$ cat src/rtl/mu_acc_pkg.sv
// mu_acc_pkg
//   Shared constants for the mu-cost accumulator.
//   - ST_IDLE / ST_ISSUE / ST_HALT : sequencer state encodings
//   - MU_SAT          : all-ones pattern, sliced to the datapath width by users
//   - MU_BUDGET_RESET : budget value after reset (all-ones, so no budget limit)
//   MU_SAT and MU_BUDGET_RESET are 64 bits wide. Users slice them to W, so any
//   datapath width W <= 64 is supported.
package mu_acc_pkg;

  localparam logic [1:0] ST_IDLE  = 2'd0;
  localparam logic [1:0] ST_ISSUE = 2'd1;
  localparam logic [1:0] ST_HALT  = 2'd2;

  localparam logic [63:0] MU_SAT          = '1;
  localparam logic [63:0] MU_BUDGET_RESET = MU_SAT;

endpackage

$ cat src/rtl/mu_cost_accumulator.sv
// mu_cost_accumulator
//   Sequencer and ledger around the external combinational mu-ALU adder.
//   A delta is accepted through a valid/ready handshake. The block presents
//   (running total, delta) to the ALU and waits for alu_ready. It then commits
//   the sum to the ledger, saturating at all-ones on wrap-around, and halts when
//   the ledger exceeds the programmed budget.
//
//   Handshake: a delta is transferred on a rising edge where in_valid and
//   in_ready are both 1. in_ready does not depend on in_valid. The producer
//   holds in_delta stable while in_valid is 1.
//
//   Ports
//     clk, rst_n            clock, asynchronous active-low reset
//     clear                 synchronous clear of ledger, flags and FSM (highest priority)
//     in_valid/in_ready     delta handshake
//     in_delta [W]          unsigned mu-cost increment
//     budget_load/budget_in budget register write (any state)
//     alu_operand_a/b [W]   to mu-ALU: total, captured delta (0 outside ISSUE)
//     alu_result [W]        from mu-ALU: a + b mod 2^W
//     alu_ready             from mu-ALU: result valid this cycle
//     mu_total [W]          committed ledger
//     commit_valid          one-cycle pulse after each commit
//     overflow              sticky: a commit wrapped
//     budget_halt           sticky: ledger exceeded budget
//     commit_count [CNT_W]  commit counter (0 unless MU_ACC_STATS_EN is defined)
//     state_dbg [2]         current sequencer state (mu_acc_pkg encodings)
//
//   Build option: define MU_ACC_STATS_EN to build the saturating commit counter.
//   When the macro is not defined, commit_count is tied to 0.
module mu_cost_accumulator
  import mu_acc_pkg::*;
#(
  parameter int W     = 32,
  parameter int CNT_W = 16
) (
  input  logic             clk,
  input  logic             rst_n,
  input  logic             clear,
  input  logic             in_valid,
  output logic             in_ready,
  input  logic [W-1:0]     in_delta,
  input  logic             budget_load,
  input  logic [W-1:0]     budget_in,
  output logic [W-1:0]     alu_operand_a,
  output logic [W-1:0]     alu_operand_b,
  input  logic [W-1:0]     alu_result,
  input  logic             alu_ready,
  output logic [W-1:0]     mu_total,
  output logic             commit_valid,
  output logic             overflow,
  output logic             budget_halt,
  output logic [CNT_W-1:0] commit_count,
  output logic [1:0]       state_dbg
);

  localparam logic [W-1:0] SAT       = MU_SAT[W-1:0];
  localparam logic [W-1:0] BUDGET_RV = MU_BUDGET_RESET[W-1:0];

  logic [1:0]   state_q;
  logic [W-1:0] total_q;
  logic [W-1:0] delta_q;
  logic [W-1:0] budget_q;
  logic         commit_valid_q;
  logic         overflow_q;
  logic         halt_q;

  logic         accept;
  logic         commit;
  logic         ovf;
  logic [W-1:0] next_total;

  // in_ready is low during reset and during the clear cycle, even in IDLE.
  assign in_ready = rst_n && !clear && (state_q == ST_IDLE);
  assign accept   = in_valid && in_ready;
  assign commit   = (state_q == ST_ISSUE) && alu_ready;

  // The sum wrapped if and only if it is smaller than the old total.
  assign ovf        = (alu_result < total_q);
  assign next_total = ovf ? SAT : alu_result;

  assign alu_operand_a = total_q;
  assign alu_operand_b = (state_q == ST_ISSUE) ? delta_q : '0;

  assign mu_total     = total_q;
  assign commit_valid = commit_valid_q;
  assign overflow     = overflow_q;
  assign budget_halt  = halt_q;
  assign state_dbg    = state_q;

  always_ff @(posedge clk or negedge rst_n) begin
    if (!rst_n) begin
      state_q        <= ST_IDLE;
      total_q        <= '0;
      delta_q        <= '0;
      commit_valid_q <= 1'b0;
      overflow_q     <= 1'b0;
      halt_q         <= 1'b0;
    end else if (clear) begin
      state_q        <= ST_IDLE;
      total_q        <= '0;
      delta_q        <= '0;
      commit_valid_q <= 1'b0;
      overflow_q     <= 1'b0;
      halt_q         <= 1'b0;
    end else begin
      commit_valid_q <= 1'b0;
      case (state_q)
        ST_IDLE: begin
          if (accept) begin
            delta_q <= in_delta;
            state_q <= ST_ISSUE;
          end
        end
        ST_ISSUE: begin
          if (commit) begin
            total_q        <= next_total;
            commit_valid_q <= 1'b1;
            overflow_q     <= overflow_q | ovf;
            // Compare against budget_q as it was before this edge. A budget
            // load in the same cycle only affects later commits.
            if (next_total > budget_q) begin
              halt_q  <= 1'b1;
              state_q <= ST_HALT;
            end else begin
              state_q <= ST_IDLE;
            end
          end
        end
        ST_HALT: state_q <= ST_HALT;
        default: state_q <= ST_IDLE;
      endcase
    end
  end

  // The budget is written in any state. It keeps its value through clear.
  always_ff @(posedge clk or negedge rst_n) begin
    if (!rst_n) begin
      budget_q <= BUDGET_RV;
    end else if (budget_load) begin
      budget_q <= budget_in;
    end
  end

`ifdef MU_ACC_STATS_EN
  logic [CNT_W-1:0] count_q;

  always_ff @(posedge clk or negedge rst_n) begin
    if (!rst_n) begin
      count_q <= '0;
    end else if (clear) begin
      count_q <= '0;
    end else if (commit && (count_q != {CNT_W{1'b1}})) begin
      count_q <= count_q + 1'b1;
    end
  end

  assign commit_count = count_q;
`else
  assign commit_count = '0;
`endif

endmodule
$ cat config.mk
export PLATFORM = ihp-sg13g2
export DESIGN_NAME = mu_cost_accumulator
export DESIGN_NICKNAME = d
export VERILOG_FILES = /design/src/rtl/mu_acc_pkg.sv /design/src/rtl/mu_cost_accumulator.sv
export SDC_FILE = /design/constraint.sdc
export NUM_CORES = 1
export LEC_CHECK = 0
export CORE_MARGIN = 20
export CORE_UTILIZATION = 32
export CTS_CLUSTER_SIZE = 6
export DETAILED_ROUTE_END_ITERATION = 10
export DONT_BUFFER_PORTS = 1
export PLACE_DENSITY = 0.56
export SYNTH_ARGS = -nofsm -noshare
export SYNTH_HDL_FRONTEND = slang
export SYNTH_SLANG_ARGS = --single-unit
$ cat constraint.sdc
create_clock -name clk -period 3.1 [get_ports clk]
set_clock_uncertainty 0.1 [all_clocks]
set_input_delay 0.31 -clock clk [delete_from_list [all_inputs] [get_ports clk]]
set_output_delay 0.31 -clock clk [all_outputs]
set_load 0.005 [all_outputs]
-- Word-level counts from Yosys, hierarchy flattened
Index checks and enable logic that the tools add are counted.
- flip-flop bits (word level): 101
- input port bits: 102
- output and inout port bits: 118
- logic and storage cells: 52
- order comparisons: 2
- eq/ne operators: 4
- mux-type cells: 23
- bitwise logic cells: 1
- reductions and logical operators: 15
- operators with widths (kind ; number):
    $mux W32 ; 8
    $gt A32 B32 Y1 ; 1
    $lt A32 B32 Y1 ; 1
    $mux W1 ; 10
    $reduce_bool A2 Y1 ; 5
    $mux W2 ; 4
    $ne A3 B3 Y1 const B ; 2
    $pmux W2 S3 ; 1
    $reduce_and A2 Y1 ; 3
    $logic_and A1 B1 Y1 ; 4
    $reduce_and A3 Y1 ; 1
    $eq A2 B1 Y1 const B ; 1
    $eq A2 B2 Y1 const B ; 1
    $logic_not A2 Y1 ; 1
    $logic_not A1 Y1 ; 1
    $or A1 B1 Y1 ; 1

-- Logic depth before layout (Yosys ltp)
Gate-level depths: netlist of run 1.
- depth after elaboration: 7
- gate-level depth with buffers: 15
- mapped depth without buffers: 12

-- Least setup slack after synthesis of run 1
No wires, ideal clock.
- path kind: input to register
- start point: input port alu_result[23]
- end point: register halt_q (netlist: budget_halt)
- setup time: 0.129 ns
- arrival time: 1.884 ns
- required time: 2.871 ns
- slack: 0.987 ns
- cell stages on the path: 14
- buffers on the path: 2
- cells stage by stage: buf_8 xnor2_1 nand4_1 nor4_2 nand2_2 a21o_2 nand3_1 buf_8 nand4_1 a221oi_1 nor2b_2 and3_1 a221oi_1 o21ai_1
- word-level cells in the longest chain between the ends: 5
- RTL lines (element ; line ; RTL):
    from (decl) ; mu_cost_accumulator.sv:46 ; input logic [W-1:0] alu_result,
    $lt A32 B32 Y1 ; mu_cost_accumulator.sv:78 ; assign ovf = (alu_result < total_q);
    $mux W32 * ; mu_cost_accumulator.sv:79 ; assign next_total = ovf ? SAT : alu_result;
    $gt A32 B32 Y1 * ; mu_cost_accumulator.sv:121 ; if (next_total > budget_q) begin
    $reduce_bool A2 Y1 (no source line) * ; -- ;
    $reduce_and A3 Y1 (no source line) * ; -- ;
    to (signal assigned) ; mu_cost_accumulator.sv:97 ; halt_q <= 1'b0;
    to (signal assigned) ; mu_cost_accumulator.sv:104 ; halt_q <= 1'b0;
    to (signal assigned) ; mu_cost_accumulator.sv:122 ; halt_q <= 1'b1;
    to (decl) ; mu_cost_accumulator.sv:65 ; logic halt_q;
Mark *: on every way between the ends. The rest lies on a longest branch, timed or not.
A chain may end at the register's enable or synchronous reset.

-- Worst setup path in the final report of run 1
- start point: register total_q[31] (netlist: alu_operand_a[31])
- end point: register halt_q (netlist: budget_halt)
- word-level cells in the longest chain between the ends: 5
- RTL lines (element ; line ; RTL):
    from (decl) ; mu_cost_accumulator.sv:60 ; logic [W-1:0] total_q;
    from (signal assigned) ; mu_cost_accumulator.sv:116 ; total_q <= next_total;
    $lt A32 B32 Y1 ; mu_cost_accumulator.sv:78 ;
    $mux W32 ; mu_cost_accumulator.sv:79 ;
    $gt A32 B32 Y1 ; mu_cost_accumulator.sv:121 ;
    $reduce_bool A2 Y1 (no source line) ; -- ;
    $reduce_and A3 Y1 (no source line) ; -- ;
No other way between the ends.

==> reports/metrics.yaml, run 1 <==
route:
  vias: 5699
  routedWlPerCell_um: 35.11
  first_pass_iters: 4
  wl_metal2_um: 15630
  first_iter_violations: 332
  routed_wl_um: 30580
  ant_nets: 0
  topRoutingLayerUsed: "Metal5"
  drc: 0
  wl_metal4_um: 895
  via_per_inst: 6.543
  metal3WireLength_um: 14050
synthesis:
  ys.flop_type: "dfrbpq_1"
  postSynthAreaPerCell_um2: 13.88
  synth_area_um2: 11450
  ys_types: 37
  syn-instance-count: 825
  ys_seq_elements: 101
  ys_seq_area_share_pct: 43.20
  yosys_warnings: 1
worst_hold_path:
  hp-start: "budget_load"
  hp-class: "primary input to flop"
  hold_depth: 1
  min_to: "budget_q[29]"
critical_path:
  worstPathCellList: "nand2b_1 > and3_1 > a22oi_1 > and3_1 > and3_1 > nand3_1 > nand2_1 > buf_1 > mux2_1 > nor4_2 > and3_1 > a221oi_1 > o21ai_1"
  cp.buffers_inverters: 1
  cp_slowest_cell: "nand3_1"
  path_common_cell: "and3_1"
  rrSetupSlack_ps: 470
  required_ps: 3170
  r2r_cells: 13
  cpPeakStageDelay_ps: 290
  r2r-end: "budget_halt"
  cp_data_arrival_time_ps: 2700
  startpoint_type: "flop"
  cp-end-kind: "flop"
  cp_top_family: "simple AND/OR/NAND/NOR gates"
  path_class: "flop to flop"
  rr_startpoint: "alu_operand_a[31]"
  crit_fanout: 7
pwr:
  peakVddDrop_mv: 6.338
  p_sw_share_pct: 18.71
  combPwrFrac_pct: 9.1
  power_frac_seq_pct: 55.4
  p_int_mw: 2.769
  power.density_nw_per_um2: 264.8
  clock_power_share_pct: 35.5
  p_switching_uw: 637.4
  p_leak_nw: 1439
timing:
  min_period_over_period_pct: 84.85
  drv_slew: 0
  tightest_slew_ps: 458.3
  final.setup.worst_slack_ps: 469.8
  relSlewSlack_pct: 81.72
  finalHoldViolations: 6
  worst_hold_slack_ps: -6.248
  min_period_ps: 2630
  max_freq_mhz: 380.2
  drv_fanout: 1
  rsz0062_at_grt: "no"
  setup_viol: 0
  tns_ps: 0
clock_tree:
  cts_tree: "built"
  clk_pin_slew_ps: 30
  cts-root-buf: "buf_8"
  postCtsSetupRepairBufs: 0
  cts_buffers: 17
  clk-insertion-delay-late_ps: 300
  clock_sinks: 101
  h-tree-depth: 4
  clockBufferDepth: 2
flow_run:
  drv_cap: 0
run_status:
  violations: "negative hold slack, max-fanout violations"
  outcome: "finished with violations"
global_route:
  grt_pass1_vias: 5860
  grt_pass1_wl_um: 44140
  grt_max_degree: 103
  antenna_found_initial: 0
  gr-total-overflow: 0
  groute.usage.overall_pct: 7.558
layout:
  layout.nets: 964
  layout-drive-gt1-share_pct: 3.330
  antenna_cells: 0
  area_growth_syn_to_layout_pct: 12.32
  n_fill_cell: 2274
  final_area_um2: 12870
floorplan:
  pin_count: 220
  row_count: 49
  die_area_um2: 52530
  dieHeight_um: 229.2
  coreArea_um2: 34940
  initial_utilization_pct: 32.78
  die_w_um: 229.2
  tapCellCount: 0
place:
  place_ws_ps: 442.8
  dp_hpwl_um: 22610
  dpl-instance-area_um2: 10960
  gp_congestion: 0.5181
  io_buffers: 0
==> worst max-delay path by stage <==
stage                           start  cells after the start  slack [ps]            to
CTS                 alu_operand_a[31]                     13         450   budget_halt
floorplan              alu_result[23]                     14         990   budget_halt
detailed placement     alu_result[31]                     13         440   budget_halt
finish              alu_operand_a[31]                     13         470   budget_halt
global route        alu_operand_a[31]                     13         230   budget_halt
global placement       alu_result[31]                     13         490  state_dbg[1]
==> cell families (layout without fill, tap and decap cells) <==
logic type                count (synthesis)  after routing  synth area share, %
and+or+nand+nor                         344            344                25.62
muxes                                     2              2               0.3168
xor gates and xnor gates                 17             17                2.154
other                                     1             16              0.06337
DFF                                     101            101                43.20
buffers and inverters                   133            164                9.030
AOI/OAI and AO/OA                       227            227                19.62
==> registers in the layout, summed over array words and instances (netlist names) <==
register       flops
delta_q           32
overflow           1
alu_operand_a     32
budget_q          32
budget_halt        1
state_dbg          2
commit_valid       1
==> metal layers <==
layer | track usage (%) | vias to the layer above
Metal5 | 0 | -
Metal4 | 0.2521 | 2
Metal3 | 12.62 | 111
Metal2 | 17.93 | 2676
Metal1 | - | 2910
==> area by class of cell <==
class	instances	area, um2	share of cell area (%)
timing repair buffer	107	1363	10.59
multi-input combinational	590	5465	42.48
clock inverter	11	59.88	0.4654
tie	16	116.1	0.9026
clock buffer	17	749.3	5.824
sequential	101	4948	38.46
inverter	29	165.1	1.283
==> stage by stage <==
stage,power [mW],cells,util (%)
floorplan,2.107,840,-
global placement,2.145,772,31.37
detailed placement,2.145,772,31.37
CTS,3.432,855,36.26
global route,3.534,871,36.82
finish,3.407,871,36.82
==> synthesized netlist by cell type, types with 16 or more instances <==
cell | number | area, um2
a22oi_1 | 23 | 249.5
nor2_1 | 97 | 704.0
inv_1 | 27 | 147.0
nand3_1 | 16 | 145.2
buf_1 | 89 | 645.9
nand2b_1 | 31 | 281.2
o21ai_1 | 70 | 635.0
dfrbpq_1 | 101 | 4948
and2_1 | 38 | 344.7
a21oi_1 | 105 | 952.6
a221oi_1 | 22 | 319.3
nand2_1 | 86 | 624.2
==> timing repair <==
action                    in CTS  in global routing
resized for setup              0                  0
hold buffers                  55                  9
hold endpoints to repair      72                  8
==> layout by cell type, fill, tap and decap left out <==
master         count
a21oi_1          105
dfrbpq_1         101
nor2_1            97
nand2_1           86
o21ai_1           70
dlygate4sd3_1     64
buf_1             40
inv_1             38
and2_1            38
nand2b_1          31
a22oi_1           23
a221oi_1          22
nand3_1           16
tielo             16
buf_16            16
nor2b_1           15
or2_1             12
xor2_1            11
nor3_1            10
nand3b_1           9
nor4_1             7
xnor2_1            6
nand4_1            6
a21o_1             6
and3_1             5
or4_1              3
buf_2              3
nor4_2             2
and4_1             2
mux2_1             2
nand2_2            1
nor3_2             1
nor2_2             1
inv_4              1
inv_2              1
a21o_2             1
or3_1              1
nor2b_2            1
buf_8              1
==> power by group through the flow <==
stage               Clock (mW)  Sequential (mW)  Combinational (mW)
floorplan                    0             1.88               0.228
global placement             0             1.91               0.239
detailed placement           0             1.91               0.239
CTS                       1.24             1.89               0.298
global route              1.29             1.90               0.343
finish                    1.21             1.89               0.309
(Power assumes the default switching activity.)
==> inputs of run 2 (changes only) <==
==> constraint.sdc (replaced) <==
create_clock -name clk -period 2.43 [get_ports clk]
set_clock_uncertainty 0.1 [all_clocks]
set_input_delay 0.243 -clock clk [delete_from_list [all_inputs] [get_ports clk]]
set_output_delay 0.243 -clock clk [all_outputs]
set_load 0.005 [all_outputs]
==> run 2 against run 1 <==
Net effect: the run still ends with negative hold slack, max-fanout violations unresolved; first-iteration DRC count up 13%; combinational power rose by 62%; critical path depth down 1; via count is 8.0% higher; utilization is 3.7 points higher; critical path type unchanged; largest power group unchanged.
==> reports/metrics.yaml, run 2 (same netlist as run 1, synthesis figures left out) <==
layout:
  finish.utilization_pct: 40.50
  area_growth_syn_to_layout_pct: 23.54
  fin_cells: 959
  final_area_um2: 14150
  mostFrequentLayoutCells: "dlygate4sd3_1 (129), a21oi_1 (105), dfrbpq_1 (100)"
  multiInputGateArea_um2: 5481
  regArea_um2: 4950
  layout-drive-gt1-share_pct: 3.545
  antenna_cells: 0
  layout_commonest_cell: "dlygate4sd3_1"
  layout.nets: 1052
  n_fill_cell: 2197
pwr:
  power.density_nw_per_um2: 314.9
  p_leak_nw: 1386
  peakVddDrop_mv: 7.875
clock_tree:
  cts_buffers: 17
  clock_sinks: 101
  h-tree-depth: 4
  clk-insertion-delay-late_ps: 300
  clk_pin_slew_ps: 30
  cts_tree: "built"
  cts-root-buf: "buf_8"
  clockBufferDepth: 2
timing:
  max_freq_mhz: 435.1
  drv_slew: 0
  finalHoldViolations: 59
  drv_fanout: 2
  tightest_slew_ps: 369.6
  final.setup.worst_slack_ps: 131.8
  relSlewSlack_pct: 85.26
  tns_ps: 0
  worst_hold_slack_ps: -36.38
  min_period_ps: 2298
  min_period_over_period_pct: 94.57
  setup_viol: 0
route:
  vias: 6155
  drc: 0
  metal3WireLength_um: 15030
  routedWlPerCell_um: 33.15
  ant_nets: 0
  routed_wl_um: 31790
  via_per_inst: 6.418
  wl_metal2_um: 15970
  first_iter_violations: 374
  wl_metal4_um: 785
  first_pass_iters: 6
worst_hold_path:
  hp-class: "primary input to asynchronous set/reset pin"
critical_path:
  cp.buffers_inverters: 0
  required_ps: 2500
  path_class: "flop to flop"
  cp_data_arrival_time_ps: 2370
  cp_top_family: "simple AND/OR/NAND/NOR gates"
  cp_slowest_cell: "dfrbpq_1"
  worstPathCellList: "xnor2_1 > nand4_1 > nor4_1 > nand2_2 > a21o_2 > nand3_1 > nand4_1 > a221oi_1 > nor2b_2 > and3_1 > a221oi_1 > o21ai_1"
  cpPeakStageDelay_ps: 250
  crit_fanout: 5
  cp-end-kind: "flop"
  startpoint_type: "flop"
place:
  place_ws_ps: 81.45
  dp_hpwl_um: 22540
  dpl-instance-area_um2: 11100
  gp_congestion: 0.5190
  io_buffers: 0
  dp_cells: 789
flow_run:
  drv_cap: 0
run_status:
  violations: "negative hold slack, max-fanout violations"
  outcome: "finished with violations"
floorplan:
  coreArea_um2: 34940
  initial_utilization_pct: 32.78
  die_w_um: 229.2
  dieHeight_um: 229.2
  pin_count: 220
  tapCellCount: 0
  row_count: 49
  die_area_um2: 52530
global_route:
  grt_pass1_vias: 6230
  grt_pass1_wl_um: 46220
  grt_max_degree: 85
  gr-total-overflow: 0
  antenna_found_initial: 0
  groute.usage.overall_pct: 7.890
[run 2: changes by cell type in the layout (fill, tap and decap cells not counted)]
cell / change
dlygate4sd3_1: +65
dfrbpq_1: -1
nor4_1: -1
dfrbpq_2: +1
nand2b_1: -1
nand2b_2: +1
buf_1: +21
buf_8: +2
buf_4: +1
nor4_2: +1
buf_2: -1
[run 2: timing repair]
action | CTS | global route
hold buffers | 128 | 1
setup buffers | 0 | 2
resized for setup | 0 | 4
setup endpoints to repair | 0 | 5
hold endpoints to repair | 116 | 11
[run 2: final timing paths]
path / from / endpoint / slack [ps] / depth (start not counted)
setup / recovery: alu_operand_a[14] / state_dbg[1] / 130 / 12
hold / removal: rst_n / delta_q[12] / -40 / 0
setup reg to reg: alu_operand_a[14] / state_dbg[1] / 130 / 12
hold reg to reg: delta_q[28] / delta_q[28] / 200 / 2
max in group asynchronous: rst_n / delta_q[18] / 1430 / 3
min in group clk: alu_result[8] / alu_operand_a[8] / 30 / 2
[run 2: final cells by class]
class	instances	share of cell area, %
flip-flops and latches	101	34.98
tie cells	16	0.8206
clock buffers	17	5.296
multi-input cells	590	38.74
repair buffers	195	18.58
clock inverters	11	0.4231
inverters	29	1.167
[run 2: through the flow]
step                      hold slack (ps)  total power, mW
after global routing                12.84            4.613
after CTS                           7.477            4.481
after global placement              179.8            2.739
after floorplan                     169.3            2.688
final                              -36.38            4.456
after detailed placement            183.3            2.742
[run 2: metal layers]
metal   up-vias  part of all wire (%)  track usage [%]
Metal5        -                 0.016                0
Metal1     3086                     -                -
Metal4        2                   2.5          0.01681
Metal2     2933                    50            18.80
Metal3      134                    47            13.30
[run 2: power by group]
group          internal, mW  switching [mW]
logic                 0.275           0.227
clock network          1.00           0.549
registers              2.34          0.0679
